<file path="config.mk">
export PLATFORM = asap7
export DESIGN_NAME = alu_issue_stage
export DESIGN_NICKNAME = d
export VERILOG_FILES = /design/src/rtl/alu_issue_stage_pkg.sv /design/src/rtl/alu_issue_stage_regfile_4x8.sv /design/src/rtl/alu_issue_stage.sv
export SDC_FILE = /design/constraint.sdc
export NUM_CORES = 1
export LEC_CHECK = 0
export BUFFER_PORTS_ARGS = -buffer_cell BUFx4_ASAP7_75t_R
export CAP_MARGIN = 0
export CORE_ASPECT_RATIO = 1.2
export CORE_UTILIZATION = 41
export CORNER = TC
export CTS_CLUSTER_DIAMETER = 30
export DETAILED_ROUTE_END_ITERATION = 7
export SYNTH_ARGS = -nofsm -noshare
export SYNTH_HDL_FRONTEND = slang
export SYNTH_SLANG_ARGS = --single-unit
</file>
<file path="constraint.sdc">
# times in ps, capacitances in fF
create_clock -name clk -period 420 [get_ports clk]
set_input_delay 84 -clock clk [delete_from_list [all_inputs] [get_ports clk]]
set_output_delay 84 -clock clk [all_outputs]
set_load 5 [all_outputs]
</file>
<file path="src/rtl/alu_issue_stage_pkg.sv">
// Shared encodings and widths for the ALU operand-fetch/writeback stage.
package alu_issue_stage_pkg;

  localparam int DATA_W    = 8;
  localparam int REG_IDX_W = 2;
  localparam int NUM_REGS  = 4;

  typedef enum logic [1:0] {
    OP_ADD  = 2'b00,
    OP_ADDI = 2'b01,
    OP_MOV  = 2'b10,
    OP_SUB  = 2'b11
  } op_e;

  typedef enum logic [1:0] {
    S_IDLE = 2'd0,
    S_READ = 2'd1,
    S_EXEC = 2'd2
  } state_e;

  typedef struct packed {
    op_e                  op;
    logic [REG_IDX_W-1:0] rd;
    logic [REG_IDX_W-1:0] rs;
    logic [REG_IDX_W-1:0] rt;
  } instr_t;

endpackage

</file>
<file path="src/rtl/alu_issue_stage_regfile_4x8.sv">
// 4x8 register file: two combinational read ports, one synchronous write port.
module regfile_4x8
  import alu_issue_stage_pkg::*;
(
  input  logic                 clk,
  input  logic                 reset,
  input  logic                 we,
  input  logic [REG_IDX_W-1:0] waddr,
  input  logic [DATA_W-1:0]    wdata,
  input  logic [REG_IDX_W-1:0] raddr_a,
  output logic [DATA_W-1:0]    rdata_a,
  input  logic [REG_IDX_W-1:0] raddr_b,
  output logic [DATA_W-1:0]    rdata_b
);

  logic [DATA_W-1:0] rf_q [NUM_REGS];
  logic [DATA_W-1:0] rf_d [NUM_REGS];

  always_comb begin
    for (int unsigned i = 0; i < NUM_REGS; i++) begin
      rf_d[i] = rf_q[i];
    end
    if (we) begin
      rf_d[waddr] = wdata;
    end
  end

  always_ff @(posedge clk) begin
    if (reset) begin
      for (int unsigned i = 0; i < NUM_REGS; i++) begin
        rf_q[i] <= '0;
      end
    end else begin
      for (int unsigned i = 0; i < NUM_REGS; i++) begin
        rf_q[i] <= rf_d[i];
      end
    end
  end

  assign rdata_a = rf_q[raddr_a];
  assign rdata_b = rf_q[raddr_b];

endmodule

</file>
<file path="src/rtl/alu_issue_stage.sv">
// Operand fetch and writeback around an external 8-bit ALU; one instruction
// per three cycles (IDLE accept, READ operands, EXEC write-back).
module alu_issue_stage
  import alu_issue_stage_pkg::*;
(
  input  logic                 clk,
  input  logic                 reset,
  input  logic                 in_valid,
  input  logic [7:0]           in_instr,
  output logic                 in_ready,
  input  logic                 ext_we,
  input  logic [REG_IDX_W-1:0] ext_addr,
  input  logic [DATA_W-1:0]    ext_data,
  output logic [DATA_W-1:0]    alu_A,
  output logic [DATA_W-1:0]    alu_B,
  output logic                 alu_op,
  input  logic [DATA_W-1:0]    alu_S,
  output logic [DATA_W-1:0]    result,
  output logic [REG_IDX_W-1:0] result_rd,
  output logic                 result_valid
);

  state_e               state_q, state_d;
  instr_t               instr_q, instr_d;
  logic [DATA_W-1:0]    alu_a_q, alu_a_d;
  logic [DATA_W-1:0]    alu_b_q, alu_b_d;
  logic                 alu_op_q, alu_op_d;
  logic [DATA_W-1:0]    result_q, result_d;
  logic [REG_IDX_W-1:0] result_rd_q, result_rd_d;
  logic                 result_valid_q, result_valid_d;

  logic                 rf_we;
  logic [REG_IDX_W-1:0] rf_waddr;
  logic [DATA_W-1:0]    rf_wdata;
  logic [DATA_W-1:0]    rd_a, rd_b;

  regfile_4x8 u_rf (
    .clk     (clk),
    .reset   (reset),
    .we      (rf_we),
    .waddr   (rf_waddr),
    .wdata   (rf_wdata),
    .raddr_a (instr_q.rs),
    .rdata_a (rd_a),
    .raddr_b (instr_q.rt),
    .rdata_b (rd_b)
  );

  always_comb begin
    state_d        = state_q;
    instr_d        = instr_q;
    alu_a_d        = alu_a_q;
    alu_b_d        = alu_b_q;
    alu_op_d       = alu_op_q;
    result_d       = result_q;
    result_rd_d    = result_rd_q;
    result_valid_d = 1'b0;
    rf_we          = 1'b0;
    rf_waddr       = ext_addr;
    rf_wdata       = ext_data;

    unique case (state_q)
      S_IDLE: begin
        // External write shares the accept edge, so READ sees the new value.
        rf_we = ext_we;
        if (in_valid) begin
          instr_d = instr_t'(in_instr);
          state_d = S_READ;
        end
      end
      S_READ: begin
        alu_a_d  = rd_a;
        alu_op_d = 1'b0;
        unique case (instr_q.op)
          OP_ADD:  alu_b_d = rd_b;
          OP_ADDI: alu_b_d = {{(DATA_W-REG_IDX_W){1'b0}}, instr_q.rt};
          OP_MOV:  alu_b_d = '0;
          OP_SUB: begin
            alu_b_d  = rd_b;
            alu_op_d = 1'b1;
          end
        endcase
        state_d = S_EXEC;
      end
      S_EXEC: begin
        rf_we          = 1'b1;
        rf_waddr       = instr_q.rd;
        rf_wdata       = alu_S;
        result_d       = alu_S;
        result_rd_d    = instr_q.rd;
        result_valid_d = 1'b1;
        state_d        = S_IDLE;
      end
      default: state_d = S_IDLE;
    endcase
  end

  always_ff @(posedge clk) begin
    if (reset) begin
      state_q        <= S_IDLE;
      instr_q        <= '0;
      alu_a_q        <= '0;
      alu_b_q        <= '0;
      alu_op_q       <= 1'b0;
      result_q       <= '0;
      result_rd_q    <= '0;
      result_valid_q <= 1'b0;
    end else begin
      state_q        <= state_d;
      instr_q        <= instr_d;
      alu_a_q        <= alu_a_d;
      alu_b_q        <= alu_b_d;
      alu_op_q       <= alu_op_d;
      result_q       <= result_d;
      result_rd_q    <= result_rd_d;
      result_valid_q <= result_valid_d;
    end
  end

  assign in_ready     = (state_q == S_IDLE) && !reset;
  assign alu_A        = alu_a_q;
  assign alu_B        = alu_b_q;
  assign alu_op       = alu_op_q;
  assign result       = result_q;
  assign result_rd    = result_rd_q;
  assign result_valid = result_valid_q;

endmodule

</file>
==> Word level (Yosys, flattened, before mapping) <==
Memories as Yosys holds them, arrays and structs flattened. A register that Yosys moved wholly into a read port is not among the register bits.
Cells that the tools add are included.
{ "word_totals": {"register_bits": 30, "mem_bits_rw": 32, "output_inout_bits": 29, "n_memories": 1} }
{ "mem_list": {"columns": ["memory", "depth", "width", "read_ports", "rd_ports_with_merged_regs", "wr", "line_no", "source"], "rows": [
  ["u_rf.rf_q", 4, 8, 6, 2, 4, "alu_issue_stage_regfile_4x8.sv:16", "logic [DATA_W-1:0] rf_q [NUM_REGS];"]
]} }
{ "op_classes": {"order_cmp": 2, "eq_ne": 6, "mux": 21, "n_bitwise": 5, "reduce_logical": 7} }
{ "op_table": {"columns": ["operator", "count"], "rows": [
  ["$mux 8", 6],
  ["$bwmux 32", 1],
  ["$mux 32", 1],
  ["$pmux 8 s3", 1],
  ["$demux 8 s2", 1],
  ["$mux 2", 4],
  ["$eq 2x2->1 const B", 3],
  ["$mux 1", 5],
  ["$eq 2x1->1 const B", 2],
  ["$logic_not 2->1", 2],
  ["$or 1x1->1", 4],
  ["$pmux 2 s2", 1],
  ["$ge 3x3->1 const B", 1],
  ["$lt 3x1->1 const B", 1],
  ["$not 2->3", 1],
  ["$logic_and 1x1->1", 2],
  ["$ne 2x2->1 const B", 1],
  ["$pmux 1 s2", 1],
  ["$reduce_and 2->1", 1],
  ["$reduce_or 2->1", 1],
  ["$logic_not 1->1", 1]
]} }

==> Depth between registers and ports, before layout <==
{ "depth": {"ltp_word": 10, "depth_mapped": 7, "ltp_nobuf": 5} }

==> Modules after synthesis <==
A second synthesis with hierarchy kept.
{ "unflattened": {"cells_unflattened": 434, "area_unflattened_um2": 52.663} }
{ "modules_own_cells": {"columns": ["module", "n_inst", "cells_per_inst", "area_each_um2", "seq_area_each_um2"], "rows": [
  ["regfile_4x8", 1, 237, 27.935, 9.331],
  ["alu_issue_stage", 1, 197, 24.728, 11.081]
]} }

==> Worst setup path after synthesis <==
No wires, ideal clock.
{ "synth_path": {"path_kind": "input to output", "startpoint": "in reset", "endpoint": "out in_ready", "t_arrival_ps": 208.0, "path_slack_ps": 128.0, "cell_stages": 4, "n_path_buf": 2, "cell_sequence": "BUFx2 INVx1 BUFx2 AND2x2"} }
{ "synth_between": {"elab_chain_cells": 2} }
{ "synth_lines": {"columns": ["item", "line_no", "source"], "rows": [
  ["start: declaration", "alu_issue_stage.sv:7", "input logic reset,"],
  ["$logic_not 1->1", "alu_issue_stage.sv:120", "assign in_ready = (state_q == S_IDLE) && !reset;"],
  ["$logic_and 1x1->1", "alu_issue_stage.sv:120", null],
  ["end: declaration", "alu_issue_stage.sv:10", "output logic in_ready,"]
]} }
Every way passes these cells.

==> Final worst setup path <==
{ "layout_path": {"startpoint": "reg state_q[0]", "endpoint": "out in_ready"} }
{ "layout_between": {"elab_chain_cells": 2} }
{ "layout_lines": {"columns": ["item", "line_no", "source"], "rows": [
  ["start: declaration", "alu_issue_stage.sv:23", "state_e state_q, state_d;"],
  ["start signal: assignment", "alu_issue_stage.sv:109", "state_q <= state_d;"],
  ["$logic_not 2->1", "alu_issue_stage.sv:120", null],
  ["$logic_and 1x1->1", "alu_issue_stage.sv:120", null]
]} }
Every way passes these cells.

==> summary.txt <==
Power and ir drop
  • VDD IR max: ~0.0034 V
  • Leak pwr: 57.8 nW
  • Power density cells: ~8000 nW/um2

Die
  • Die area: between 150 and 200 um2
  • Row cnt: 45
  • Initial core utilization: between 40% and 50%
  • Die Y: between 10 and 15 um
  • Core area: around 120 um2
  • Die X-Extent: between 10 and 15 um
  • Total I/O pin count: ~60

Clocking
  • Root Driver: BUFx4
  • Setup Buffers After CTS: 0
  • CTS H-Tree Depth: 3
  • CTS tree: done
  • Resized Gates After CTS: 0
  • Clock transition at path regs: 23 ps
  • CTS buffer count: 9
  • Worst skew pair latency: around 64 ps
  • Post-CTS Hold Fix Bufs: 0
  • CTS Sinks: 72
  • Max Root-Sink Buffers: 2

STA
  • Final Setup Violations: 0
  • Final hold violation count: 0
  • Final Max Slew Viols: 0
  • Setup TNS: 0 ps
  • Slew margin rel.: 31.4%
  • Max Fclk: 3060 MHz
  • Period utilisation layout: between 70 and 80%
  • Min Clock Period, post-route: between 300 and 400 ps
  • Slew @ Worst Pin: between 200 and 250 ps
  • Fin worst setup slack: 92.7 ps
  • RSZ-0062 raised after global routing: no
  • Clock skew: approximately 3.7 ps

Synth
  • Number of library cell types mapped by synthesis: 28
  • Seq/Total Area, Yosys: between 40% and 50%
  • Synth Register Bits: 72
  • Synth top area share: about two fifths
  • Synth Instances: just over 400
  • Ranking of synthesized cells by area: DFFHQNx1, NAND2x1, OA211x2
  • Syn Area/Cell: around 0.13 um2
  • Netlist Area Pre-Place: between 50 and 60 um2
  • Synth warn: 1
  • Synth Net Count: ~440
  • Yosys top cell by area: DFFHQNx1

Placement
  • Post-place setup slack: 134 ps
  • Port Buf Inserts: 58
  • Final Wtd Congestion: between 0.5 and 0.6
  • Hpwl dp: 724 um
  • Placed Instances: approximately 540

Cells and area
  • Share of cells above drive strength 1: about a third
  • Total area of sequential cells: 21.0 um2
  • N_diodes: 0
  • Fill cells: ~680
  • Non-filler cells, final: between 500 and 600
  • Nets@finish: between 400 and 500
  • Area of the multi-input gates: between 20 and 30 um2
  • Commonest cells after routing, fill and taps aside: DFFHQNx1, BUFx4, INVx1, NAND2x1, AO21x1
  • Finished Core Util: between 40% and 50%
  • Most common cell after layout, fill and taps aside: DFFHQNx1
  • Area Overhead vs Synth: 17.6%

Global route
  • Total track usage: between 6 and 7%
  • Total gr overflow: 0
  • Vias in the first global route: approximately 3.3k
  • Largest net degree at the start of global routing: 34
  • First-pass GRT wire length: 1.57 mm

Worst setup path
  • CP arrival: about 240 ps
  • RR Endpoint: alu_B[6]
  • Slowest cell on crit path: DFFHQNx1
  • WP data required: ~340 ps
  • R2r setup slk: 143 ps
  • Worst Path Max Fanout: 8
  • CP cell instances: AND2x4, AND2x2, BUFx4
  • Max stage delay on crit path: roughly 90 ps
  • Worst r2r src: state_q[0]
  • Crit path kind: reg -> out
  • R2r worst-path depth: 4
  • CP startpoint kind: register
  • Critical Path End Type: output pin

Routing
  • WL/cell: 1.74 um
  • DR iter-0 viols: ~110
  • Routed Antenna Nets: 0
  • Overall via count from detail_route: about 3.6k
  • Detailed Route WL: about 970 um
  • Drt first pass iters: 4
  • Vias/cell: 6.44
  • Residual DRC count: 0

Worst hold path
  • Hold EP: state_q[0]
  • Hold depth: 2
  • HP Start: in_valid
  • Hold Crit Class: in -> reg

Outcome
  • Status: finished clean

Run
  • Max-cap violations: 0
==> worst max path at each step <==
| stage | startpoint | endpoint |
|---|---|---|
| CTS | state_q[1] | in_ready |
| detailed placement | reset | in_ready |
| finish | state_q[0] | in_ready |
| global placement | reset | in_ready |
| floorplan | reset | in_ready |
| global route | state_q[0] | in_ready |
==> area by class of cell <==
cell class,count,share of cell area [%]
well taps,90,4.32
inverters,53,3.94
repair buffers,61,10.2
multi-input cells,263,43.3
clock inverters,2,0.240
flip-flops and latches,72,34.6
clock buffers,14,3.44
==> power by group <==
part	internal, mW	switching [mW]	total (mW)
combinational	0.0428	0.0445	0.0874
sequential	0.218	0.0123	0.230
clock	0.0980	0.0740	0.172
==> routing by layer <==
layer	wire length [um]	vias to the layer above	global-route usage [%]
M6	0	0	0
M4	66	32	3.02
M2	432	1916	16.2
M3	438	137	12.5
M7	0	-	0
M1	-	1491	-
M5	28	0	2.24
==> cell usage after synthesis <==
library cell and n:
DFFHQNx1 72, INVx1 51, NAND2x1 43, AO21x1 39
OA21x2 32, OA211x2 31, OR3x1 29, OAI21x1 25
NOR2x1 23, BUFx2 15, AOI21x1 8, AO32x1 7
AND3x1 6, AND2x2 5, BUFx3 5, AND2x4 3
AOI211x1 3, OR2x2 3, BUFx6f 2, AND3x2 1
BUFx4f 1, INVx2 1, INVx5 1, NAND2x2 1
NOR3x1 1, OAI22x1 1, OR3x2 1, XOR2x2 1
==> critical path: cells and delay by family, from the launching register on <==
family / cells / cell delay, ps
buffers and inverters: 1 / 28
DFF: 1 / 90
and+or+nand+nor: 2 / 61
==> cell families (layout without fill, tap and decap cells) <==
family	count (synthesis)	count (layout)	synth area share, %
buffers and inverters	76	130	8.39
AOI/OAI and AO/OA	146	146	30.3
xor gates and xnor gates	1	1	0.311
and+or+nand+nor	116	116	20.3
DFF	72	72	40.7
==> flip-flops by register name (all words and copies together) (netlist names), named ones only <==
signal / count
alu_op: 1
alu_A: 8
alu_B: 8
result_valid: 1
state_q: 2
u_rf.rf_q: 32
instr_q: 8
result_rd: 2
result: 8
==> per-stage QoR <==
stage / power [mW] / instance area (um2) / hold WS (ps)
2_1_floorplan: 0.309 / 51.6 / 56.4
5_1_grt: 0.503 / 60.7 / 44.3
4_1_cts: 0.493 / 60.7 / 46.4
6_report: 0.490 / 60.7 / 48.7
3_5_place_dp: 0.327 / 58.5 / 58.0
3_3_place_gp: 0.326 / 58.5 / 58.2
Power figures use the tool's default switching activity.
